==> src/rtl/ccd_seq_pkg.sv <==
// Shared types and default sizing for the CCD clock sequencer.
package ccd_seq_pkg;
  localparam int HALF_W_DEF = 4;
  localparam int PIX_W_DEF  = 11;
  localparam int LINE_W_DEF = 11;
  localparam int PTX_W_DEF  = 8;

  typedef enum logic [1:0] {
    ST_IDLE  = 2'd0,
    ST_VXFER = 2'd1,
    ST_HREAD = 2'd2,
    ST_FEND  = 2'd3
  } ccd_state_e;
endpackage

==> src/rtl/ccd_pixel_phase.sv <==
// Pixel phase counter: generates the horizontal clocks, reset gate and ADC strobe.
module ccd_pixel_phase #(
  parameter int HALF_W = 4
) (
  input  logic              clk_i,
  input  logic              rst_n_i,
  input  logic              en_i,
  input  logic              act_i,
  input  logic              hold_i,
  input  logic [HALF_W-1:0] half_i,
  input  logic [HALF_W-1:0] rst_i,
  output logic              phi_l1_o,
  output logic              phi_l2_o,
  output logic              phi_r_o,
  output logic              sample_o,
  output logic              wrap_o
);
  localparam int PH_W = HALF_W + 1;

  logic [PH_W-1:0] ph_q, ph_d, last;
  logic            l1_q, l2_q, r_q, smp_q;

  assign last   = {half_i, 1'b0} - PH_W'(1);
  assign wrap_o = en_i && (ph_q == last);
  // Phase restarts at 0 whenever HREAD is (re)entered or a pixel wraps.
  assign ph_d   = (act_i && en_i && !wrap_o) ? ph_q + PH_W'(1) : '0;

  always_ff @(posedge clk_i) begin
    if (!rst_n_i) begin
      ph_q  <= '0;
      l1_q  <= 1'b0;
      l2_q  <= 1'b0;
      r_q   <= 1'b0;
      smp_q <= 1'b0;
    end else begin
      ph_q  <= ph_d;
      l2_q  <= hold_i | (act_i && (ph_d < PH_W'(half_i)));
      l1_q  <= act_i && (ph_d >= PH_W'(half_i));
      r_q   <= act_i && (ph_d < PH_W'(rst_i));
      smp_q <= act_i && (ph_d == last);
    end
  end

  assign phi_l1_o = l1_q;
  assign phi_l2_o = l2_q;
  assign phi_r_o  = r_q;
  assign sample_o = smp_q;
endmodule

==> src/rtl/ccd_clock_sequencer.sv <==
// CCD readout clock sequencer: vertical transfer, per-pixel horizontal clocking, frame control.
module ccd_clock_sequencer
  import ccd_seq_pkg::*;
#(
  parameter int HALF_W = HALF_W_DEF,
  parameter int PIX_W  = PIX_W_DEF,
  parameter int LINE_W = LINE_W_DEF,
  parameter int PTX_W  = PTX_W_DEF
) (
  input  logic              clk_i,
  input  logic              rst_n_i,
  input  logic              start_i,
  input  logic              stop_i,
  input  logic              cont_i,
  input  logic [HALF_W-1:0] cfg_half_i,
  input  logic [HALF_W-1:0] cfg_rst_i,
  input  logic [PIX_W-1:0]  cfg_pixels_i,
  input  logic [LINE_W-1:0] cfg_lines_i,
  input  logic [PTX_W-1:0]  cfg_ptx_i,
  output logic              phi_p_o,
  output logic              phi_l1_o,
  output logic              phi_l2_o,
  output logic              phi_r_o,
  output logic              sample_o,
  output logic              busy_o,
  output logic              line_done_o,
  output logic              frame_done_o,
  output logic              cfg_err_o,
  output logic [PIX_W-1:0]  pix_idx_o,
  output logic [LINE_W-1:0] line_idx_o
);
  ccd_state_e        state_q, state_d;
  logic [HALF_W-1:0] half_q, rst_q, half_eff, rst_eff;
  logic [PIX_W-1:0]  npix_q, pix_q, pix_d;
  logic [LINE_W-1:0] nline_q, line_q, line_d;
  logic [PTX_W-1:0]  ptx_q, ptx_cnt_q, ptx_cnt_d, ptx_eff;
  logic              cont_q, stop_seen_q, stop_seen_d;
  logic              phi_p_q, busy_q, line_done_q, frame_done_q, cfg_err_q;
  logic              latch, line_done_d, cfg_err_d, abort, wrap;
  logic              pix_last, line_last, ptx_last;

  assign half_eff = (cfg_half_i == '0) ? HALF_W'(1) : cfg_half_i;
  assign rst_eff  = (cfg_rst_i > half_eff) ? half_eff : cfg_rst_i;
  assign ptx_eff  = (cfg_ptx_i == '0) ? PTX_W'(1) : cfg_ptx_i;

  // Widened compares so counters can never wrap at full-scale config.
  assign pix_last  = ({1'b0, pix_q} + (PIX_W+1)'(1)) == {1'b0, npix_q};
  assign line_last = ({1'b0, line_q} + (LINE_W+1)'(1)) == {1'b0, nline_q};
  assign ptx_last  = ({1'b0, ptx_cnt_q} + (PTX_W+1)'(1)) == {1'b0, ptx_q};
  assign abort     = stop_i && !cont_q && (state_q == ST_VXFER || state_q == ST_HREAD);

  always_comb begin
    state_d     = state_q;
    pix_d       = pix_q;
    line_d      = line_q;
    ptx_cnt_d   = ptx_cnt_q;
    stop_seen_d = stop_seen_q | (stop_i && state_q != ST_IDLE);
    latch       = 1'b0;
    line_done_d = 1'b0;
    cfg_err_d   = 1'b0;
    unique case (state_q)
      ST_IDLE: if (start_i) begin
        if (cfg_pixels_i == '0 || cfg_lines_i == '0) cfg_err_d = 1'b1;
        else begin
          latch       = 1'b1;
          state_d     = ST_VXFER;
          pix_d       = '0;
          line_d      = '0;
          ptx_cnt_d   = '0;
          stop_seen_d = 1'b0;
        end
      end
      ST_VXFER: begin
        if (abort) state_d = ST_IDLE;
        else if (ptx_last) begin
          state_d   = ST_HREAD;
          ptx_cnt_d = '0;
        end else ptx_cnt_d = ptx_cnt_q + PTX_W'(1);
      end
      ST_HREAD: begin
        if (abort) state_d = ST_IDLE;
        else if (wrap) begin
          if (pix_last) begin
            pix_d       = '0;
            line_d      = line_q + LINE_W'(1);
            line_done_d = 1'b1;
            state_d     = line_last ? ST_FEND : ST_VXFER;
          end else pix_d = pix_q + PIX_W'(1);
        end
      end
      ST_FEND: begin
        if (cont_q && !stop_seen_d) begin
          state_d = ST_VXFER;
          line_d  = '0;
        end else state_d = ST_IDLE;
      end
      default: state_d = ST_IDLE;
    endcase
  end

  always_ff @(posedge clk_i) begin
    if (!rst_n_i) begin
      state_q      <= ST_IDLE;
      pix_q        <= '0;
      line_q       <= '0;
      ptx_cnt_q    <= '0;
      stop_seen_q  <= 1'b0;
      half_q       <= '0;
      rst_q        <= '0;
      npix_q       <= '0;
      nline_q      <= '0;
      ptx_q        <= '0;
      cont_q       <= 1'b0;
      phi_p_q      <= 1'b0;
      busy_q       <= 1'b0;
      line_done_q  <= 1'b0;
      frame_done_q <= 1'b0;
      cfg_err_q    <= 1'b0;
    end else begin
      state_q      <= state_d;
      pix_q        <= pix_d;
      line_q       <= line_d;
      ptx_cnt_q    <= ptx_cnt_d;
      stop_seen_q  <= stop_seen_d;
      if (latch) begin
        half_q  <= half_eff;
        rst_q   <= rst_eff;
        npix_q  <= cfg_pixels_i;
        nline_q <= cfg_lines_i;
        ptx_q   <= ptx_eff;
        cont_q  <= cont_i;
      end
      phi_p_q      <= state_d == ST_VXFER;
      busy_q       <= state_d != ST_IDLE;
      line_done_q  <= line_done_d;
      frame_done_q <= state_d == ST_FEND;
      cfg_err_q    <= cfg_err_d;
    end
  end

  ccd_pixel_phase #(.HALF_W(HALF_W)) u_phase (
    .clk_i    (clk_i),
    .rst_n_i  (rst_n_i),
    .en_i     (state_q == ST_HREAD),
    .act_i    (state_d == ST_HREAD),
    .hold_i   (state_d == ST_VXFER),
    .half_i   (half_q),
    .rst_i    (rst_q),
    .phi_l1_o (phi_l1_o),
    .phi_l2_o (phi_l2_o),
    .phi_r_o  (phi_r_o),
    .sample_o (sample_o),
    .wrap_o   (wrap)
  );

  assign phi_p_o      = phi_p_q;
  assign busy_o       = busy_q;
  assign line_done_o  = line_done_q;
  assign frame_done_o = frame_done_q;
  assign cfg_err_o    = cfg_err_q;
  assign pix_idx_o    = pix_q;
  assign line_idx_o   = line_q;
endmodule
==> config.mk <==
export PLATFORM = ihp-sg13g2
export DESIGN_NAME = ccd_clock_sequencer
export DESIGN_NICKNAME = d
export VERILOG_FILES = /design/src/rtl/ccd_seq_pkg.sv /design/src/rtl/ccd_pixel_phase.sv /design/src/rtl/ccd_clock_sequencer.sv
export SDC_FILE = /design/constraint.sdc
export NUM_CORES = 1
export LEC_CHECK = 0
export ABC_AREA = 1
export ABC_CLOCK_PERIOD_IN_PS = 3000
export BUFFER_PORTS_ARGS = -buffer_cell sg13g2_buf_2
export CORE_UTILIZATION = 43
export DETAILED_ROUTE_END_ITERATION = 10
export PLACE_DENSITY = 0.71
export REMOVE_ABC_BUFFERS = 1
export SLEW_MARGIN = 0
export SYNTH_ARGS = -nofsm -noshare
export SYNTH_HDL_FRONTEND = slang
export SYNTH_HIERARCHICAL = 1
export SYNTH_SLANG_ARGS = --single-unit
==> constraint.sdc <==
create_clock -name clk_i -period 3 [get_ports clk_i]
set_input_delay 0.15 -clock clk_i [delete_from_list [all_inputs] [get_ports clk_i]]
set_output_delay 0.15 -clock clk_i [all_outputs]
set_load 0.01 [all_outputs]
==> results_dict.tcl, run 1 <==
set metrics [dict create \
    outcome "complete, but fails checks" \
    violations "fanout limit" \
    postCtsHoldBufs 0 \
    critical_path_required_ps 3190 \
    criticalPathCategory "reg -> reg" \
    via_per_inst 5.20 \
    drtIter0Drc 176 \
    clock_power_share_pct 38.4 \
    ios 74 \
    p_int_mw 2.52 \
    rsz0062_at_grt "no" \
    syn-cell-area_um2 9280 \
    n_antenna_cell 0 \
    clk-insertion-delay-late_ps 300 \
    die_area_um2 33100 \
    finalSetupTns_ps 0 \
    cts_buffers 17 \
    ant_nets 0 \
    p_total_mw 3.09 \
    fin_util_pct 53.8 \
    ir_drop_mv 5.63 \
    fin_crit_sh_pct 89.6 \
    cts_root_buffer "buf_8" \
    final_cell_mix "nand2_1 (131), inv_1 (92), dfrbpq_1 (86), tiehi (86), buf_2 (73)" \
    grt_first_pass_wirelength_um 27800 \
    setup_viol 0 \
    end_kind "flop" \
    dr_total_vias 4410 \
    yosysSeqAreaShare_pct 45.4 \
    max-slew-margin-rel_pct 86.3 \
    hold_viol 0 \
    cap_violations 0 \
    cts.reportedPaths.clkPinSlew_ps 30 \
    grt_max_degree 17 \
    p_leak_nw 650 \
    synth_warnings 4 \
    start_kind "flop" \
    r2r_slack_ps 310 \
    synth-seq-cells 86 \
    hold_path.class "in -> reg" \
    track_usage_pct 7.34 \
    arrival_ps 2880 \
    finalWirelength_um 17300 \
    syn_to_final_growth_pct 22.0 \
    place_congestion 0.487 \
    antenna_found_initial 0 \
    htree_num_levels 4 \
    gr-total-overflow 0 \
    n_tap_cell 0 \
    fmax_mhz 372 \
    wl_per_cell_um 20.4 \
    combPwrFrac_pct 8.2 \
    core_um2 21000 \
    p_switching_mw 0.562 \
    fin_crit_ps 2690 \
    final_cells 848 \
    fin_skew_ps 7.62 \
    first_pass_iters 4 \
    portBuffers 73 \
    avgSynthCellArea_um2 14.0 \
    power_density_nw_per_um2 273 \
    drv_slew 0 \
    seqPwrFrac_pct 53.4 \
    nNetsFinal 883 \
    clock-sinks 86 \
    drv_fanout 1 \
    worst_slew_pin_slew_ps 344 \
    ctsResizeCount 0 \
    drive_above_1_share_pct 16.4 \
    grt_pass1_vias 4607 \
    cts_tree "built" \
    postCtsSetupBuffers 0 \
    synth_cells 661 \
    final_common_cell "nand2_1" \
    ys_types 32 \
    dp.cells 821 \
    start_util_pct 44.1 \
    clk_path_buf_depth 2 \
    hold_depth 3 \
    row_count 38 \
    fillers 1260 \
    die_w_um 182 \
    dieHeight_um 182 \
    rr_worst_depth 21 \
    dp_hpwl_um 14000 \
    drc 0 \
    crit_fanout 6 \
    switching_share_pct 18.2 \
]
## power groups by stage
stage / sequential [mW] / clock, mW / combinational (mW)
finish: 1.65 / 1.19 / 0.252
global route: 1.65 / 1.25 / 0.286
CTS: 1.65 / 1.20 / 0.252
detailed placement: 1.66 / 0 / 0.251
global placement: 1.66 / 0 / 0.248
floorplan: 1.66 / 0 / 0.165
## sequential cells by signal (all words and copies together), names as in the netlist
| signal | flops |
|---|---|
| line_idx_o | 11 |
| nline_q | 11 |
| npix_q | 11 |
| pix_idx_o | 11 |
| ptx_cnt_q | 8 |
| ptx_q | 8 |
| u_phase/ph_q | 5 |
| half_q | 4 |
| rst_q | 4 |
| state_q | 2 |
| busy_o | 1 |
| cfg_err_o | 1 |
| cont_q | 1 |
| frame_done_o | 1 |
| line_done_o | 1 |
| phi_p_o | 1 |
| stop_seen_q | 1 |
| u_phase/phi_l1_o | 1 |
| u_phase/phi_l2_o | 1 |
| u_phase/phi_r_o | 1 |
| u_phase/sample_o | 1 |
## per-layer routing
| layer | routed length [um] | global-route usage [%] |
|---|---|---|
| Metal2 | 9270 | 18.2 |
| Metal3 | 7690 | 11.7 |
| Metal4 | 290 | 0.204 |
| Metal5 | 4 | 0 |
## stage by stage
step           setup slack, ps  cell area [um^2]  hold WS (ps)
2_1_floorplan              596              9690           237
3_3_place_gp               431             10500           292
3_5_place_dp               355             10500           301
4_1_cts                    343             11300          4.84
5_1_grt                   24.1             11300          2.21
6_report                   311             11300          17.0
## worst max-delay path: stages, from the launching register on
cell and delay, ps:
dfrbpq_1 240, nand3_1 200, nor3_2 180, nand4_1 280, nand2b_2 90, nand2_2 70, nand2_2 40, nand2_2 50
nor2_2 70, nand2_2 50, nor3_1 200, nand2_1 90, nand2_1 50, nand2_2 50, a21oi_1 100, nand2_1 70
inv_1 100, nand4_1 320, a21oi_1 130, nand2_1 90, nand3_1 50, nand2_1 40
## cell usage after synthesis
| master | instances | share of area [%] |
|---|---|---|
| inv_1 | 82 | 4.8 |
| a21oi_1 | 27 | 2.6 |
| buf_2 | 2 | 0.20 |
| a22oi_1 | 9 | 1.1 |
| nor2b_2 | 2 | 0.27 |
| buf_1 | 12 | 0.94 |
| inv_4 | 1 | 0.12 |
| nor2_2 | 3 | 0.35 |
| tiehi | 2 | 0.16 |
| nor2_1 | 63 | 4.9 |
| inv_2 | 1 | 0.078 |
| nor4_2 | 1 | 0.23 |
| nor3_1 | 11 | 1.1 |
| xor2_1 | 12 | 1.9 |
| buf_4 | 3 | 0.47 |
| nand4_1 | 7 | 0.82 |
| nand2b_1 | 13 | 1.3 |
| buf_8 | 2 | 0.51 |
| xnor2_1 | 30 | 4.7 |
| and2_1 | 5 | 0.49 |
| a21oi_2 | 10 | 1.6 |
| nor4_1 | 6 | 0.70 |
| nand3b_1 | 1 | 0.14 |
| o21ai_1 | 51 | 5.0 |
| nand2_1 | 131 | 10 |
| a21o_1 | 1 | 0.14 |
| nor2b_1 | 17 | 1.7 |
| nand2b_2 | 1 | 0.16 |
| nand3_1 | 39 | 3.8 |
| dfrbpq_1 | 86 | 45 |
| nand2_2 | 19 | 2.2 |
| nor3_2 | 11 | 1.9 |
## area by class of cell
cell class	count	area (um^2)	share of cell area [%]
clock buffers	17	749	6.62
inverters	84	464	4.11
clock inverters	10	54.4	0.481
multi-input cells	470	4390	38.8
repair buffers	95	822	7.26
tie cells	86	624	5.52
flip-flops and latches	86	4210	37.2
## cells by family (layout without fill, tap and decap cells)
| group | Yosys count | count (layout) | share of synthesized area (%) |
|---|---|---|---|
| xor+xnor | 42 | 42 | 6.57 |
| flops | 86 | 86 | 45.4 |
| other cells | 2 | 86 | 0.157 |
| simple gates | 330 | 330 | 30.3 |
| buf+inv | 103 | 206 | 7.12 |
| compound gates | 98 | 98 | 10.4 |
## worst paths after layout
| check | from | endpoint |
|---|---|---|
| min reg2reg | ptx_cnt_q[7] | ptx_cnt_q[7] |
| min | cont_i | cont_q |
| max | pix_idx_o[0] | u_phase/phi_l2_o |
| max reg2reg | pix_idx_o[0] | u_phase/phi_l2_o |
Power figures use the tool's default switching activity.
==> run 2, diff against run 1 <==
--- a/config.mk
+++ b/config.mk
@@ -8,9 +8,10 @@
 export ABC_AREA = 1
 export ABC_CLOCK_PERIOD_IN_PS = 3000
 export BUFFER_PORTS_ARGS = -buffer_cell sg13g2_buf_2
-export CORE_UTILIZATION = 43
+export CORE_MARGIN = 30
+export CORE_UTILIZATION = 55
 export DETAILED_ROUTE_END_ITERATION = 10
-export PLACE_DENSITY = 0.71
+export PLACE_DENSITY = 0.86
 export REMOVE_ABC_BUFFERS = 1
 export SLEW_MARGIN = 0
 export SYNTH_ARGS = -nofsm -noshare
==> run 2 against run 1 <==
  * The run still ends with fanout limit unresolved
  * Setup slack worse by 25 ps
  * Worst hold slack better by 6.0 ps
  * Combinational power is 14% higher
  * Sequential cell count stayed put
  * Count of clock-buffer cells in the layout stayed put
  * Global-route usage is 0.13 points higher
  * Cell count is 5.1% higher
  * Sequential share of layout area is 0.91 points lower
  * Utilization is 16 points higher
  * Largest power group unchanged
==> results_dict.tcl, run 2 (synthesis results as in run 1) <==
set metrics [dict create \
    r2r_slack_ps 290 \
    final_cells 891 \
    drv_slew 0 \
    post-place-ws_ps 321 \
    wl_per_cell_um 22.5 \
    drtIter0Drc 282 \
    clk-insertion-delay-late_ps 340 \
    p_int_mw 2.15 \
    hold_path.class "in -> reg" \
    first_pass_iters 5 \
    dp_hpwl_um 15600 \
    via_per_inst 5.53 \
    track_usage_pct 7.47 \
    end_kind "flop" \
    finalWirelength_um 20100 \
    n_tap_cell 0 \
    grt_max_degree 17 \
    criticalPathCategory "reg -> reg" \
    cts_root_buffer "buf_4" \
    core_um2 16700 \
    gr-total-overflow 0 \
    dieHeight_um 190 \
    syn_to_final_growth_pct 25.0 \
    worst_slew_pin_slew_ps 321 \
    start_util_pct 55.7 \
    fin_util_pct 69.6 \
    dr_total_vias 4930 \
    fin_crit_sh_pct 90.5 \
    placed_area_um2 10500 \
    ir_drop_mv 2.03 \
    worst_slack_ps 286 \
    row_count 34 \
    portBuffers 73 \
    final_cell_mix "nand2_1 (131), inv_1 (92), dfrbpq_1 (86), tiehi (86), buf_2 (73)" \
    nNetsFinal 926 \
    power_density_nw_per_um2 229 \
    grt_first_pass_wirelength_um 31300 \
    rsz0062_at_grt "no" \
    ant_nets 0 \
    switching_share_pct 19.0 \
    place_congestion 0.523 \
    die_w_um 190 \
    fmax_mhz 368 \
    crit_fanout 6 \
    dp.cells 822 \
    arrival_ps 2930 \
    p_leak_nw 385 \
    final_common_cell "nand2_1" \
    clock-sinks 86 \
    ios 74 \
    cts_buffers 17 \
    fin_area_um2 11600 \
    die_area_um2 36000 \
    finalSetupTns_ps 0 \
    antenna_found_initial 0 \
    setup_viol 0 \
    rr_worst_depth 23 \
    hold_viol 0 \
    drv_fanout 1 \
    fin_crit_ps 2710 \
    critical_path_required_ps 3210 \
    cap_violations 0 \
    cts_tree "built" \
    drc 0 \
    clock_power_share_pct 27.1 \
    drive_above_1_share_pct 16.0 \
    combPwrFrac_pct 10.9 \
    violations "fanout limit" \
    outcome "complete, but fails checks" \
    p_switching_mw 0.505 \
    cts.reportedPaths.clkPinSlew_ps 40 \
    seqPwrFrac_pct 62.0 \
    fin_skew_ps 5.53 \
    start_kind "flop" \
    max-slew-margin-rel_pct 87.2 \
    hold_depth 3 \
    htree_num_levels 4 \
    n_antenna_cell 0 \
    clk_path_buf_depth 2 \
    grt_pass1_vias 4811 \
]
run 2: layout make-up:
cell class | instances | area (um^2)
tie cells | 86 | 624
fillers | 809 | 5060
repair buffers | 138 | 1460
multi-input cells | 470 | 4390
flip-flops and latches | 86 | 4210
clock inverters | 10 | 54.4
inverters | 84 | 464
clock buffers | 17 | 392
run 2: worst paths after layout:
path                                 startpoint          endpoint
worst max-delay path               pix_idx_o[0]  u_phase/phi_l1_o
worst min-delay path            cfg_pixels_i[2]         npix_q[2]
worst max register to register     pix_idx_o[0]  u_phase/phi_l1_o
worst min register to register         rst_q[0]          rst_q[0]
run 2: timing repair:
item,4_1_cts,5_1_grt
setup endpoints to repair,0,4
hold buffers,31,2
gates resized for setup,0,0
hold endpoints to repair,31,2
setup buffers,0,9
run 2: power groups by stage:
stage          logic (mW)  registers, mW  clock network [mW]
2_1_floorplan       0.165           1.66                   0
5_1_grt             0.320           1.65               0.774
3_3_place_gp        0.245           1.66                   0
3_5_place_dp        0.255           1.66                   0
4_1_cts             0.282           1.65               0.731
6_report            0.288           1.65               0.720
run 2: per-layer routing:
metal	track usage [%]	wire, um	vias up
Metal4	0.394	1160	4
Metal5	0	29	-
Metal1	-	-	2546
Metal2	19.8	10900	2184
Metal3	10.7	8010	196
run 2: worst max-delay path, stage by stage, from the launching register on:
cell,delay [ps]
dfrbpq_1,250
nand2_2,130
nor3_2,120
nand3_1,180
nor2b_2,100
nand3_1,170
buf_1,130
nand3_1,70
nand2_2,70
nor2_2,70
nand2_2,50
nor3_1,170
nand2_1,80
nand2_1,70
nand2_2,60
a21oi_1,120
nand2_1,90
inv_1,120
nand2_1,100
nor2b_1,150
nor2_1,70
a21oi_1,70
nand2_1,80
a21oi_1,80
run 2: through the flow:
step / power, mW / hold slack, ps
2_1_floorplan: 1.82 / 237
3_3_place_gp: 1.90 / 287
3_5_place_dp: 1.92 / 296
4_1_cts: 2.66 / 4.61
5_1_grt: 2.74 / 7.67
6_report: 2.66 / 23.0
==> run 3, diff against run 2 <==
--- a/config.mk
+++ b/config.mk
@@ -8,10 +8,11 @@
 export ABC_AREA = 1
 export ABC_CLOCK_PERIOD_IN_PS = 3000
 export BUFFER_PORTS_ARGS = -buffer_cell sg13g2_buf_2
+export CAP_MARGIN = 20
 export CORE_MARGIN = 30
-export CORE_UTILIZATION = 55
+export CORE_UTILIZATION = 50
 export DETAILED_ROUTE_END_ITERATION = 10
-export PLACE_DENSITY = 0.86
+export PLACE_DENSITY = 0.8
 export REMOVE_ABC_BUFFERS = 1
 export SLEW_MARGIN = 0
 export SYNTH_ARGS = -nofsm -noshare
==> run 3 against run 2 <==
  * The flow still finishes with violations (fanout limit)
  * Power about the same
  * Register-to-register slack better by 70 ps
  * Die area up 6.8%
  * Largest power group unchanged
==> results_dict.tcl, run 3 (synthesis results as in run 1) <==
set metrics [dict create \
    setup_viol 0 \
    grt_use_metal3_pct 10.2 \
    final_common_cell "nand2_1" \
    htree_num_levels 4 \
    drv_fanout 1 \
    dieHeight_um 196 \
    start_kind "flop" \
    seqPwrFrac_pct 62.0 \
    row_count 35 \
    dp_hpwl_um 15000 \
    cts_root_buffer "buf_4" \
    core_um2 18000 \
    arrival_ps 2870 \
    crit_fanout 6 \
    clk-insertion-delay-late_ps 330 \
    die_w_um 196 \
    hold_path.class "in -> reg" \
    cp.depth 23 \
    fin_skew_ps 4.03 \
    crit_path_max_incr_delay_ps 310 \
    ios 74 \
    fin_crit_sh_pct 88.3 \
    fillers 934 \
    cpLargestDelayFamily "simple AND/OR/NAND/NOR gates" \
    gr-total-overflow 0 \
    grt_util_metal4_pct 0.102 \
    finalSetupTns_ps 0 \
    start_util_pct 51.6 \
    drv_slew 0 \
    n_tap_cell 0 \
    portBuffers 73 \
    clock-sinks 86 \
    ir_drop_mv 8.59 \
    first_pass_iters 4 \
    cts_tree "built" \
    fin_util_pct 64.1 \
    worst_slew_pin_slew_ps 373 \
    cts.reportedPaths.clkPinSlew_ps 40 \
    place_congestion 0.516 \
    p_leak_nw 465 \
    die_area_um2 38500 \
    critPathSlowestCell "nand4_1" \
    violations "fanout limit" \
    p_switching_mw 0.507 \
    dr_total_vias 4810 \
    antenna_found_initial 0 \
    end_kind "flop" \
    reg2reg_from "pix_idx_o[0]" \
    fmax_mhz 378 \
    drtIter0Drc 187 \
    clk_path_buf_depth 2 \
    busiest_layer "Metal2" \
    cts_buffers 17 \
    r2r-end "u_phase/phi_l2_o" \
    drc 0 \
    grt_max_degree 17 \
    combPwrFrac_pct 10.7 \
    grt_pass1_vias 4795 \
    criticalPathCategory "reg -> reg" \
    switching_share_pct 19.1 \
    grt_first_pass_wirelength_um 30200 \
    hold_viol 0 \
    clock_power_share_pct 27.3 \
    p_total_mw 2.66 \
    outcome "complete, but fails checks" \
    fin_crit_ps 2650 \
    max-slew-margin-rel_pct 85.1 \
    track_usage_pct 6.65 \
    finalWirelength_um 19200 \
    critical_path_required_ps 3220 \
    ant_nets 0 \
    wl_per_cell_um 21.8 \
    drive_above_1_share_pct 15.8 \
    power_density_nw_per_um2 231 \
    cp-endpoint "u_phase/phi_l2_o" \
    startpoint "pix_idx_o[0]" \
    nNetsFinal 919 \
    rsz0062_at_grt "no" \
    final_cell_mix "nand2_1 (131), inv_1 (92), dfrbpq_1 (86), tiehi (86), buf_2 (73)" \
    syn_to_final_growth_pct 24.2 \
    p_int_mw 2.15 \
    via_per_inst 5.44 \
    n_antenna_cell 0 \
    rr_worst_depth 23 \
    cap_violations 0 \
    path_buf_inv 1 \
    r2r_slack_ps 350 \
    path_common_cell "nand2_1" \
    grt_util_metal2_pct 17.1 \
    worstPathCellList "nand3_1, nor3_2, nand4_1, nand2b_2, nand2_2, nand2_2, nand2_2, nor2_2, nand2_2, nor3_1, nand2_1, nand2_1, nand2_2, a21oi_1, nand2_1, inv_1, nand2_1, nor2b_1, nor2_1, a21oi_1, nand2_1, nand3_1, nand2_1" \
]
run 3: changes by cell type in the layout (fill, tap and decap cells not counted), sizes merged:
| cell | before | now |
|---|---|---|
| buf | 122 | 116 |
| dlygate4sd3 | 33 | 32 |
run 3: how the worst min path moves through the flow:
stage	start	to	slack [ps]	depth (start not counted)
3_3_place_gp	ptx_q[6]	ptx_q[6]	290	2
2_1_floorplan	rst_n_i	half_q[0]	240	2
3_5_place_dp	ptx_q[6]	ptx_q[6]	290	2
6_report	cfg_pixels_i[10]	npix_q[10]	30	3
5_1_grt	cfg_rst_i[1]	rst_q[1]	4	3
4_1_cts	cfg_half_i[1]	half_q[1]	0.7	3
run 3: area by class of cell:
type,count,area (um^2),share of cell area (%)
Multi-Input combinational cell,470,4390,38.1
Sequential cell,86,4210,36.6
Timing Repair Buffer,131,1380,12.0
Tie cell,86,624,5.42
Inverter,84,464,4.03
Clock buffer,17,392,3.40
Clock inverter,10,54.4,0.473
run 3: what timing repair did:
| action | 4_1_cts | 5_1_grt |
|---|---|---|
| endpoints found under the setup margin | 0 | 4 |
| hold buffers | 28 | 4 |
| setup buffers | 0 | 4 |
| resized for setup | 0 | 0 |
| hold endpoints to repair | 28 | 4 |
run 3: metrics by stage:
stage,setup slack (ps),instance area [um^2],instances,hold slack [ps]
after detailed placement,375,10500,821,295
after global placement,470,10500,821,286
after floorplan,596,9690,726,237
final,351,11500,884,28.2
after global routing,16.8,11500,884,3.94
after CTS,305,11400,876,0.720
run 3: worst register-to-register path, stage by stage (launching register included):
cell      delay (ps)
dfrbpq_1         250
nand3_1          190
nor3_2           190
nand4_1          310
nand2b_2         100
nand2_2           80
nand2_2           40
nand2_2           50
nor2_2            70
nand2_2           50
nor3_1           170
nand2_1           80
nand2_1           50
nand2_2           60
a21oi_1          110
nand2_1           80
inv_1            100
nand2_1          100
nor2b_1          140
nor2_1            80
a21oi_1           70
nand2_1           80
nand3_1           50
nand2_1           40
run 3: power groups by stage:
stage	registers [mW]	clock network [mW]	logic [mW]
6_report	1.65	0.726	0.283
5_1_grt	1.65	0.784	0.317
4_1_cts	1.65	0.738	0.278
3_5_place_dp	1.66	0	0.254
3_3_place_gp	1.66	0	0.246
2_1_floorplan	1.66	0	0.165
run 3: layer usage:
metal   vias to the layer above  wire [um]
Metal3                      125       8030
Metal2                     2154      10600
Metal5                        -          0
Metal4                        0        584
Metal1                     2531          -
